==> src/rtl/timer_period_arbiter.sv <==
// Two-port round-robin arbiter that loads a requested period into a timer and restarts it.
// Optional define TIMER_ARB_TICK_COUNT_EN adds tick_count_o, the expiries counted since the last load.
module timer_period_arbiter #(
  parameter int WIDTH         = 32,
  parameter int MIN_COUNT     = 5,
  parameter int DEFAULT_COUNT = 100000000
) (
  input  logic             clk_i,
  input  logic             rst_i,
  input  logic [WIDTH-1:0] a_period_i,
  input  logic [WIDTH-1:0] b_period_i,
  input  logic             a_req_i,
  input  logic             b_req_i,
  output logic             a_ack_o,
  output logic             b_ack_o,
  output logic             a_clamped_o,
  output logic             b_clamped_o,
  output logic [WIDTH-1:0] max_count_o,
  output logic             max_count_wr_o,
  output logic             timer_rst_o,
  input  logic             count_reached_i,
  output logic             busy_o,
`ifdef TIMER_ARB_TICK_COUNT_EN
  output logic [31:0]      tick_count_o,
`endif
  output logic [WIDTH-1:0] active_period_o
);

  localparam logic [WIDTH-1:0] MinVal = WIDTH'(MIN_COUNT);
  localparam logic [WIDTH-1:0] DefVal = WIDTH'(DEFAULT_COUNT);

  typedef enum logic [2:0] {IDLE, LOAD, RESTART, SETTLE0, SETTLE1, ACK} state_t;

  state_t           state_q, state_d;
  logic             grant, grant_b;
  logic             rr_b_q;    // 1: B wins the next contested grant
  logic             gnt_b_q;   // port owning the transaction in flight
  logic             clamped_q;
  logic [WIDTH-1:0] req_period;
  logic [WIDTH-1:0] period_q, active_q;

  assign req_period = grant_b ? b_period_i : a_period_i;

  // NOTE: sequential state uses non-blocking assignments so every register
  // samples pre-edge values; combinational blocks use blocking assignments.
  always_ff @(posedge clk_i) begin
    if (rst_i) state_q <= IDLE;
    else       state_q <= state_d;
  end

  // NOTE: every output of this block gets a default first, so no path can
  // leave a signal unassigned and infer a latch.
  always_comb begin
    state_d         = state_q;
    grant           = 1'b0;
    grant_b         = 1'b0;
    a_ack_o         = 1'b0;
    b_ack_o         = 1'b0;
    a_clamped_o     = 1'b0;
    b_clamped_o     = 1'b0;
    max_count_wr_o  = 1'b0;
    timer_rst_o     = rst_i;
    busy_o          = 1'b0;
    max_count_o     = rst_i ? DefVal : period_q;
    active_period_o = rst_i ? DefVal : active_q;
    if (!rst_i) begin
      busy_o = (state_q != IDLE);
      unique case (state_q)
        IDLE: begin
          if (a_req_i || b_req_i) begin
            grant   = 1'b1;
            grant_b = b_req_i && (!a_req_i || rr_b_q);
            state_d = LOAD;
          end
        end
        LOAD: begin
          max_count_wr_o = 1'b1;
          state_d        = RESTART;
        end
        RESTART: begin
          timer_rst_o = 1'b1;
          state_d     = SETTLE0;
        end
        SETTLE0: state_d = SETTLE1;
        SETTLE1: state_d = ACK;
        ACK: begin
          a_ack_o     = !gnt_b_q;
          b_ack_o     = gnt_b_q;
          a_clamped_o = !gnt_b_q && clamped_q;
          b_clamped_o = gnt_b_q && clamped_q;
          state_d     = IDLE;
        end
        default: state_d = IDLE;
      endcase
    end
  end

  // Capture happens on the grant edge, so later period_i changes cannot leak in.
  always_ff @(posedge clk_i) begin
    if (rst_i) begin
      rr_b_q    <= 1'b0;
      gnt_b_q   <= 1'b0;
      clamped_q <= 1'b0;
      period_q  <= DefVal;
      active_q  <= DefVal;
    end else begin
      if (grant) begin
        gnt_b_q   <= grant_b;
        rr_b_q    <= !grant_b;
        clamped_q <= (req_period < MinVal);
        period_q  <= (req_period < MinVal) ? MinVal : req_period;
      end
      if (state_q == SETTLE1) active_q <= period_q;
    end
  end

`ifdef TIMER_ARB_TICK_COUNT_EN
  logic [31:0] tick_q;

  always_ff @(posedge clk_i) begin
    if (rst_i)                                   tick_q <= '0;
    else if (state_q == LOAD)                    tick_q <= '0;
    else if (count_reached_i && state_q == IDLE) tick_q <= tick_q + 32'd1;
  end

  assign tick_count_o = rst_i ? 32'd0 : tick_q;
`else
  logic unused_count_reached;
  assign unused_count_reached = count_reached_i;
`endif

endmodule

==> config.mk <==
export PLATFORM = ihp-sg13g2
export DESIGN_NAME = timer_period_arbiter
export DESIGN_NICKNAME = d
export VERILOG_FILES = /design/src/rtl/timer_period_arbiter.sv
export SDC_FILE = /design/constraint.sdc
export NUM_CORES = 1
export LEC_CHECK = 0
export BUFFER_PORTS_ARGS = -buffer_cell sg13g2_buf_2
export CAP_MARGIN = 5
export CORE_ASPECT_RATIO = 2
export CORE_UTILIZATION = 25
export CTS_CLUSTER_SIZE = 8
export DETAILED_ROUTE_END_ITERATION = 16
export SYNTH_ARGS = -nofsm -noshare
export SYNTH_HDL_FRONTEND = slang
export SYNTH_SLANG_ARGS = --single-unit
==> constraint.sdc <==
create_clock -name clk_i -period 1.1 [get_ports clk_i]
set_input_delay 0.165 -clock clk_i [delete_from_list [all_inputs] [get_ports clk_i]]
set_output_delay 0.165 -clock clk_i [all_outputs]
set_load 0.05 [all_outputs]
==> results.cfg, run 1 <==
[sta]
finalHoldViolations = 0
min_period_ns = 1.266
rsz0062_at_grt = yes
timing.hold.ws_ns = 0.1670
slew_violations = 0
worstMarginPinSlew_ns = 0.2756
relSlewSlack_pct = 89.01
setup_viol = 45
setup_ws_ns = -0.1661
finalCritPeriodShare_pct = 115.1
fmax_mhz = 789.8
drv_fanout = 1
clock_skew_ns = 0.004853

[setup_path]
slowest_delay_ns = 0.19
crit_family = buffers and inverters
critPathLaunchType = flip-flop
crit_type = flip-flop to output port
crit_chain = buf_2, inv_1, buf_2, nor3_2, and2_2, buf_8
slowest_stage = dfrbpq_1
critPathRequiredTime_ns = 0.94
crit_fanout = 6
worst_ep_arrival_time_ns = 1.10
crit_top_cell = buf_2
end_kind = output port
path_buf_inv = 4

[pwr]
p_leak_nw = 1066
ir_drop_v = 0.008950
p_per_area_nw_per_um2 = 719.8

[floorplan]
core_area_sq_um = 26890
fp.dieArea_sq_um = 40920
tap-cell-count = 0
die_w_microns = 152.1
rows = 61
start_util_pct = 25.47
die_height_microns = 269.1
ioPinCount = 140

[grt]
grt_pass1_wl_microns = 27320
grt_usage_pct = 6.179
overflow = 0
use_metal2_pct = 16.30
use_metal4_pct = 0.09991
grt_antenna_before_repair = 0
first_global_vias = 3796
busiest_layer = Metal2
grt_max_degree = 17
use_metal3_pct = 9.188

[placed_design]
dp.final_hpwl_microns = 15470
dp_slack_ns = -0.2485
io_buffers = 138
dp_cells = 667
place_congestion = 0.5796
place_area_sq_um = 9330

[synth]
netlist_instances = 373
yosys_warnings = 1
synth.top_cell.area_share_pct = 50.05
yosysSeqAreaShare_pct = 50.05
yosysMostFrequentCell = mux2_1
synth_top_area_cell = dfrbpq_1
synth_flop_cell = dfrbpq_1
syn_avg_cell_area_sq_um = 18.37
synth_area_sq_um = 6851
ys_types = 27
synth.area.top_cells = dfrbpq_1 50%, mux2_1 19%, nor2b_1 5.3%, or2_1 4.8%, nand2_1 4.4%
ys_top_cells_by_count = 73 x mux2_1, 70 x dfrbpq_1, 42 x nand2_1
synth-seq-cells = 70

[drt]
vias_per_cell = 4.915
wl_metal4_microns = 198
drtAntennaViolNets = 0
metal3WireLength_microns = 7857
drt_pre_antenna_iters = 6
drc = 0
wl_per_cell_microns = 26.43
vias = 3480
drt_iter0_drc = 140
wl_metal2_microns = 10660
wl_microns = 18710

[cts]
clk_pin_slew_worst_paths_ns = 0.03
cts_sinks = 70
clockRootBuffer = buf_8
cts_tree = done
cts_buffers = 17
postCtsHoldBufs = 0
cts_buffer_depth = 2
clock_latency_ns = 0.29
cts_htree_levels = 4

[cells_and_area]
fill_cells = 1703
fin_cells = 708
antenna_cells = 0
area_delta_synth_final_pct = 62.21
layout.nets = 769
drive_above_1_share_pct = 36.86
finalInstanceArea_sq_um = 11110

[worst_hold_path]
worstHoldPathType = primary input to flip-flop

[run_status]
violations = fanout limit, setup timing
outcome = finished, violations left

[job]
max_cap_violations = 0
final cells by class:
| class | count | area, sq um | area share, % |
|---|---|---|---|
| flip-flops and latches | 70 | 3433 | 30.89 |
| multi-input cells | 271 | 3328 | 29.94 |
| repair buffers | 265 | 3001 | 27.00 |
| clock buffers | 17 | 749.3 | 6.743 |
| tie cells | 70 | 508.0 | 4.571 |
| clock inverters | 10 | 54.43 | 0.4898 |
| inverters | 5 | 39.92 | 0.3592 |
state kept, by name (all words and copies together) (netlist names):
signal     count
period_q      32
gnt_b_q        1
clamped_q      1
state_q        3
active_q      32
rr_b_q         1
worst paths after layout:
check / start / endpoint / slack [ns] / cells after the start
max: state_q[2] / a_clamped_o / -0.17 / 6
min: b_period_i[18] / period_q[18] / 0.17 / 3
max reg2reg: state_q[0] / period_q[7] / -0.15 / 7
min reg2reg: period_q[30] / active_q[30] / 0.29 / 2
per-layer routing:
layer   share of wire [%]  up-vias
Metal2                 57     1524
Metal5                  0        -
Metal3                 42       35
Metal1                  -     1921
Metal4                1.1        0
cells by family (layout without fill, tap and decap cells):
| kind of cell | count (synthesis) | in the layout | share of synthesized area [%] |
|---|---|---|---|
| AOI/OAI and AO/OA | 31 | 31 | 4.263 |
| xor gates and xnor gates | 1 | 1 | 0.2119 |
| buffers and inverters | 31 | 297 | 4.370 |
| DFF | 70 | 70 | 50.05 |
| muxes | 73 | 73 | 19.33 |
| other | 1 | 70 | 0.1059 |
| and+or+nand+nor | 166 | 166 | 21.66 |
power breakdown:
| group | internal [mW] | switching, mW |
|---|---|---|
| logic | 0.651 | 0.580 |
| registers | 3.59 | 0.0681 |
| clock network | 2.20 | 0.908 |
| total | 6.44 | 1.56 |
layout by cell type (no fill, tap or decap), drive strengths merged, types with 7 or more instances in the layout:
cell and n:
nand2 42, tiehi 70, nor2 7, buf 282, nor3 7, nor4 16
or2 36, inv 15, dfrbpq 70, nor2b 40, mux2 73, a21oi 23
timing repair:
item,CTS,global route
gates cloned,0,0
setup buffers,12,5
resized for setup,48,82
pin swaps,9,14
endpoints found under the setup margin,103,102
stage by stage:
step	power, mW	TNS, ns	util, %
floorplan	4.295	-0.1341	-
global placement	4.669	-8.069	34.69
CTS	7.917	-5.708	39.20
global route	8.255	-7.713	41.32
detailed placement	4.681	-8.539	34.69
finish	8.000	-4.680	41.32
worst min-delay path, stage by stage:
cell	delay [ns]
buf_2	0.06
mux2_1	0.09
mux2_1	0.09
No activity file was read; power rests on OpenSTA's default activity.
==> inputs of run 2 (changes only) <==
--- a/config.mk
+++ b/config.mk
@@ -10,5 +10,5 @@
 export CORE_ASPECT_RATIO = 2
 export CORE_UTILIZATION = 25
-export CTS_CLUSTER_SIZE = 8
+export CTS_CLUSTER_SIZE = 5
 export DETAILED_ROUTE_END_ITERATION = 16
 export SYNTH_ARGS = -nofsm -noshare
==> constraint.sdc (replaced) <==
create_clock -name clk_i -period 1.1 [get_ports clk_i]
set_input_delay 0.165 -clock clk_i [delete_from_list [all_inputs] [get_ports clk_i]]
set_output_delay 0.165 -clock clk_i [all_outputs]
set_load 0.1 [all_outputs]
==> run 2 against run 1 <==
Compared with the run above: final cell count shrank 1.7%; clock skew up 0.0052 ns; the run still ends with fanout limit, setup timing unresolved; clock-buffer cell count stayed put; global-route usage up 0.075 points; power rose by 6.9%; critical endpoint is now b_clamped_o; maximum frequency decreased by 1.1%; cell area increased by 20%; largest cell class is now non-clock buffers.
==> results.cfg, run 2 (synthesized netlist as in run 1, its figures left out) <==
[run_status]
outcome = finished, violations left
violations = fanout limit, setup timing

[cts]
postCtsHoldBufs = 0
clockRootBuffer = buf_8
cts_htree_levels = 4
cts_buffers = 17
cts_tree = done
cts_buffer_depth = 2
cts_sinks = 70
clk_pin_slew_worst_paths_ns = 0.03
clock_latency_ns = 0.30

[sta]
setup_viol = 71
clock_skew_ns = 0.01003
min_period_ns = 1.280
slew_violations = 0
worstMarginPinSlew_ns = 0.2828
drv_fanout = 1
finalCritPeriodShare_pct = 116.3
timing.hold.ws_ns = 0.1573
rsz0062_at_grt = yes
fmax_mhz = 781.4
finalHoldViolations = 0
setup_ws_ns = -0.1798
relSlewSlack_pct = 88.72

[cells_and_area]
area_delta_synth_final_pct = 94.78
drive_above_1_share_pct = 39.22
fill_cells = 1519
antenna_cells = 0
final_core_util_pct = 49.62
mostFrequentLayoutCells = 88 x buf_16, 87 x buf_2, 72 x mux2_1
top_regs = active_q (32), period_q (32), state_q (3)
layout.nets = 757
multi_input_area_sq_um = 3340
seq_area_sq_um = 3435
layout_commonest_cell = buf_16

[drt]
wl_microns = 18730
routed.top_layer = Metal4
drc = 0
wl_metal4_microns = 308
wl_metal2_microns = 10500
vias = 3455
drtAntennaViolNets = 0
wl_per_cell_microns = 26.91
drt_iter0_drc = 154
metal3WireLength_microns = 7921
drt_pre_antenna_iters = 4
vias_per_cell = 4.964

[setup_path]
critPathLaunchType = flip-flop
reg2reg_slack_ns = -0.13
worst_ep_arrival_time_ns = 1.11
slowest_delay_ns = 0.19
crit_chain = buf_8, inv_8, nand3b_1, nor3_2, and2_2, buf_16
reg2reg_to = period_q[7]
r2r_cells = 7
critPathRequiredTime_ns = 0.94
crit_fanout = 3
end_kind = output port
r2r_start = state_q[1]
crit_type = flip-flop to output port
slowest_stage = dfrbpq_2

[grt]
overflow = 0
first_global_vias = 3737
grt_max_degree = 17
grt_antenna_before_repair = 0
grt_usage_pct = 6.254
grt_pass1_wl_microns = 27650

[floorplan]
die_height_microns = 269.1
die_w_microns = 152.1
core_area_sq_um = 26890
start_util_pct = 25.47
ioPinCount = 140
fp.dieArea_sq_um = 40920
tap-cell-count = 0
rows = 61

[pwr]
p_per_area_nw_per_um2 = 641.0
p_leak_nw = 1005
ir_drop_v = 0.01157

[worst_hold_path]
hold_depth = 4
whs_endpoint = gnt_b_q
hp-start = b_req_i
worstHoldPathType = primary input to flip-flop

[placed_design]
io_buffers = 138
place_congestion = 0.5964
dp.final_hpwl_microns = 15470

[job]
max_cap_violations = 0
## run 2: cell count changes in the layout (fill, tap and decap cells not counted), sizes merged
cell	previous run	this run
buf	282	270
## run 2: power breakdown
part	switching [mW]	total (mW)	internal (mW)
combinational	0.817	1.78	0.958
sequential	0.0609	3.65	3.59
clock	0.923	3.12	2.20
total	1.80	8.55	6.75
## run 2: worst max-delay path: cells and delay by family (launching register included)
family / cells / cell delay, ns
buffers and inverters: 3 / 0.19
AND/OR/NAND/NOR: 3 / 0.42
flip-flops: 1 / 0.19
## run 2: per-stage QoR
| stage | cells | setup TNS (ns) | setup slack, ns | cell area (sq um) | power, mW |
|---|---|---|---|---|---|
| global route | 696 | -13.59 | -0.2914 | 13340 | 8.819 |
| finish | 696 | -6.546 | -0.1798 | 13340 | 8.554 |
| floorplan | 442 | -1.190 | -0.4166 | 7550 | 4.523 |
| global placement | 651 | -8.495 | -0.2532 | 11810 | 5.254 |
| detailed placement | 651 | -9.041 | -0.2497 | 11810 | 5.266 |
| CTS | 687 | -6.444 | -0.2053 | 12970 | 8.519 |
## run 2: worst max path at each step
| stage | from | to | slack, ns | depth (start not counted) |
|---|---|---|---|---|
| final | state_q[1] | b_clamped_o | -0.18 | 6 |
| after detailed placement | a_period_i[6] | period_q[1] | -0.25 | 7 |
| after CTS | state_q[1] | b_clamped_o | -0.21 | 6 |
| after global routing | state_q[1] | b_clamped_o | -0.29 | 6 |
| after floorplan | state_q[1] | a_clamped_o | -0.42 | 4 |
| after global placement | a_period_i[6] | period_q[1] | -0.25 | 7 |
## run 2: area by class of cell
type,count,area share [%]
inverter,5,0.2991
clock buffer,17,5.615
clock inverter,10,0.4079
sequential,70,25.74
multi-input combinational,271,25.03
timing repair buffer,253,39.10
tie,70,3.807
## run 2: layer usage
layer | track usage (%) | up-vias
Metal3 | 9.129 | 37
Metal5 | 0 | -
Metal2 | 16.67 | 1516
Metal4 | 0.1443 | 0
Metal1 | - | 1902
## run 2: timing repair
| item | 4_1_cts | 5_1_grt |
|---|---|---|
| resized for setup | 39 | 40 |
| endpoints found under the setup margin | 108 | 84 |
| pin swaps | 10 | 5 |
| setup buffers | 9 | 10 |
==> inputs of run 3 (changes only) <==
Settings changed: CORE_UTILIZATION 25 to 47, PLACE_DENSITY from default to 0.78.
==> run 3 against run 2 <==
Compared with the run above: the flow still finishes with violations (fanout limit, setup timing); sequential power rose by 1%; die area fell by 39%; clock power rose by 6%; wire length rose by 89%; non-clock buffer count rose by 21; clock-buffer cell count did not move; worst hold slack improved by 0.036 ns; worst setup slack got worse by 0.20 ns; final cell count rose by 3.0%; first-iteration DRC count rose to 5.1 times the previous value; clock skew fell by 0.0021 ns; critical endpoint is now period_q[0].
==> results.cfg, run 3 (synthesized netlist as in run 1, its figures left out) <==
[grt]
use_metal3_pct = 17.94
grt_antenna_before_repair = 0
use_metal4_pct = 7.481
grt_max_degree = 17
first_global_vias = 4628
grt_usage_pct = 16.53
use_metal2_pct = 44.29
busiest_layer = Metal2
overflow = 0
grt_pass1_wl_microns = 41420

[setup_path]
slowest_stage = dfrbpq_2
r2r_start = state_q[0]
startpoint = state_q[0]
slowest_delay_ns = 0.20
crit_type = flip-flop to flip-flop
path_buf_inv = 5
critPathLaunchType = flip-flop
crit_family = buffers and inverters
critPathRequiredTime_ns = 1.25
crit_chain = nor4_2, buf_2, buf_1, buf_8, o21ai_1, buf_8, buf_1, nor2_1, a22oi_1
worst_ep_arrival_time_ns = 1.62
end_kind = flip-flop
crit_fanout = 5

[cells_and_area]
fill_cells = 198
top_regs = active_q (32), period_q (32), state_q (3)
multi_input_area_sq_um = 3420
seq_area_sq_um = 3435
area_delta_synth_final_pct = 98.28
mostFrequentLayoutCells = 95 x buf_2, 85 x buf_16, 72 x mux2_1
antenna_cells = 0
drive_above_1_share_pct = 42.68
layout.nets = 778
layout_commonest_cell = buf_2
finalInstanceArea_sq_um = 13580

[cts]
cts_buffer_depth = 2
cts_buffers = 17
cts_sinks = 70
clockRootBuffer = buf_8
clk_pin_slew_worst_paths_ns = 0.03
cts_tree = done
clock_latency_ns = 0.30
cts_htree_levels = 4

[sta]
fmax_mhz = 677.7
relSlewSlack_pct = 87.75
clock_skew_ns = 0.007907
setup_ws_ns = -0.3756
finalCritPeriodShare_pct = 134.1
min_period_ns = 1.476
worstMarginPinSlew_ns = 0.3072
slew_violations = 0
rsz0062_at_grt = yes
timing.hold.ws_ns = 0.1930
setup_viol = 74
finalHoldViolations = 0
drv_fanout = 1

[drt]
drc = 0
drtAntennaViolNets = 0
wl_per_cell_microns = 49.33
wl_microns = 35370
drt_pre_antenna_iters = 5
vias_per_cell = 7.066
vias = 5066
drt_iter0_drc = 791

[worst_hold_path]
worstHoldPathType = primary input to flip-flop
hp-start = b_period_i[11]

[floorplan]
start_util_pct = 48.48
die_height_microns = 205.7
die_w_microns = 120.4
tap-cell-count = 0
ioPinCount = 140
core_area_sq_um = 14130
rows = 44
fp.dieArea_sq_um = 24770

[placed_design]
io_buffers = 138
place_congestion = 0.6318
dp_slack_ns = -0.2650
place_area_sq_um = 11800
dp.final_hpwl_microns = 16400

[job]
max_cap_violations = 0

[run_status]
violations = fanout limit, setup timing
outcome = finished, violations left

[pwr]
p_leak_nw = 259.0
combPwrFrac_pct = 22.4
power_frac_clock_pct = 36.5
switching_share_pct = 24.78
intPower_mw = 6.790
net-switching-power_mw = 2.237
pwr-share-seq_pct = 41.0
ir_drop_v = 0.006362
p_total_mw = 9.028
p_per_area_nw_per_um2 = 664.6
## run 3: through the flow
stage / utilization (%) / TNS [ns] / instances
6_report: 96.14 / -12.43 / 717
5_1_grt: 96.14 / -15.30 / 717
4_1_cts: 92.82 / -7.538 / 701
3_5_place_dp: 83.47 / -8.800 / 658
3_3_place_gp: 83.47 / -5.481 / 658
2_1_floorplan: - / -1.190 / 442
## run 3: worst reg2reg max path: cells and delay by family (launching register included)
kind | cells | stage delay [ns]
buffers and inverters | 5 | 0.55
AOI/OAI and AO/OA | 2 | 0.28
and+or+nand+nor | 2 | 0.29
DFF | 1 | 0.20
## run 3: repair_timing
| action | 4_1_cts | 5_1_grt |
|---|---|---|
| gates resized for setup | 64 | 57 |
| hold buffers | 0 | 0 |
| setup buffers | 17 | 18 |
| pin swaps | 8 | 11 |
| setup endpoints to repair | 118 | 84 |
| endpoints found under the hold margin | 0 | 0 |
## run 3: final cells by class
cell class              instances  share of cell area, %
tie cells                      70                  3.740
flip-flops and latches         70                  25.28
inverters                       5                 0.3206
clock inverters                10                 0.4007
clock buffers                  17                  5.516
repair buffers                274                  39.56
multi-input cells             271                  25.18
## run 3: final timing paths
check                      end  slack [ns]  cells past startpoint
hold reg to reg    active_q[9]        0.33                      2
setup reg to reg   period_q[0]       -0.38                      9
hold / removal    period_q[11]        0.19                      3
setup / recovery   period_q[0]       -0.38                      9
## run 3: layer usage
layer,wire length [microns],up-vias
Metal1,-,1942
Metal2,16600,2454
Metal3,10960,638
Metal4,7686,32
Metal5,123,-
## run 3: power groups by stage
stage	Sequential, mW	Clock [mW]	Combinational [mW]
after floorplan	3.67	0	0.857
after global placement	3.67	0	1.59
after detailed placement	3.68	0	1.62
after CTS	3.66	3.19	1.78
after global routing	3.71	3.41	2.06
final	3.70	3.30	2.03
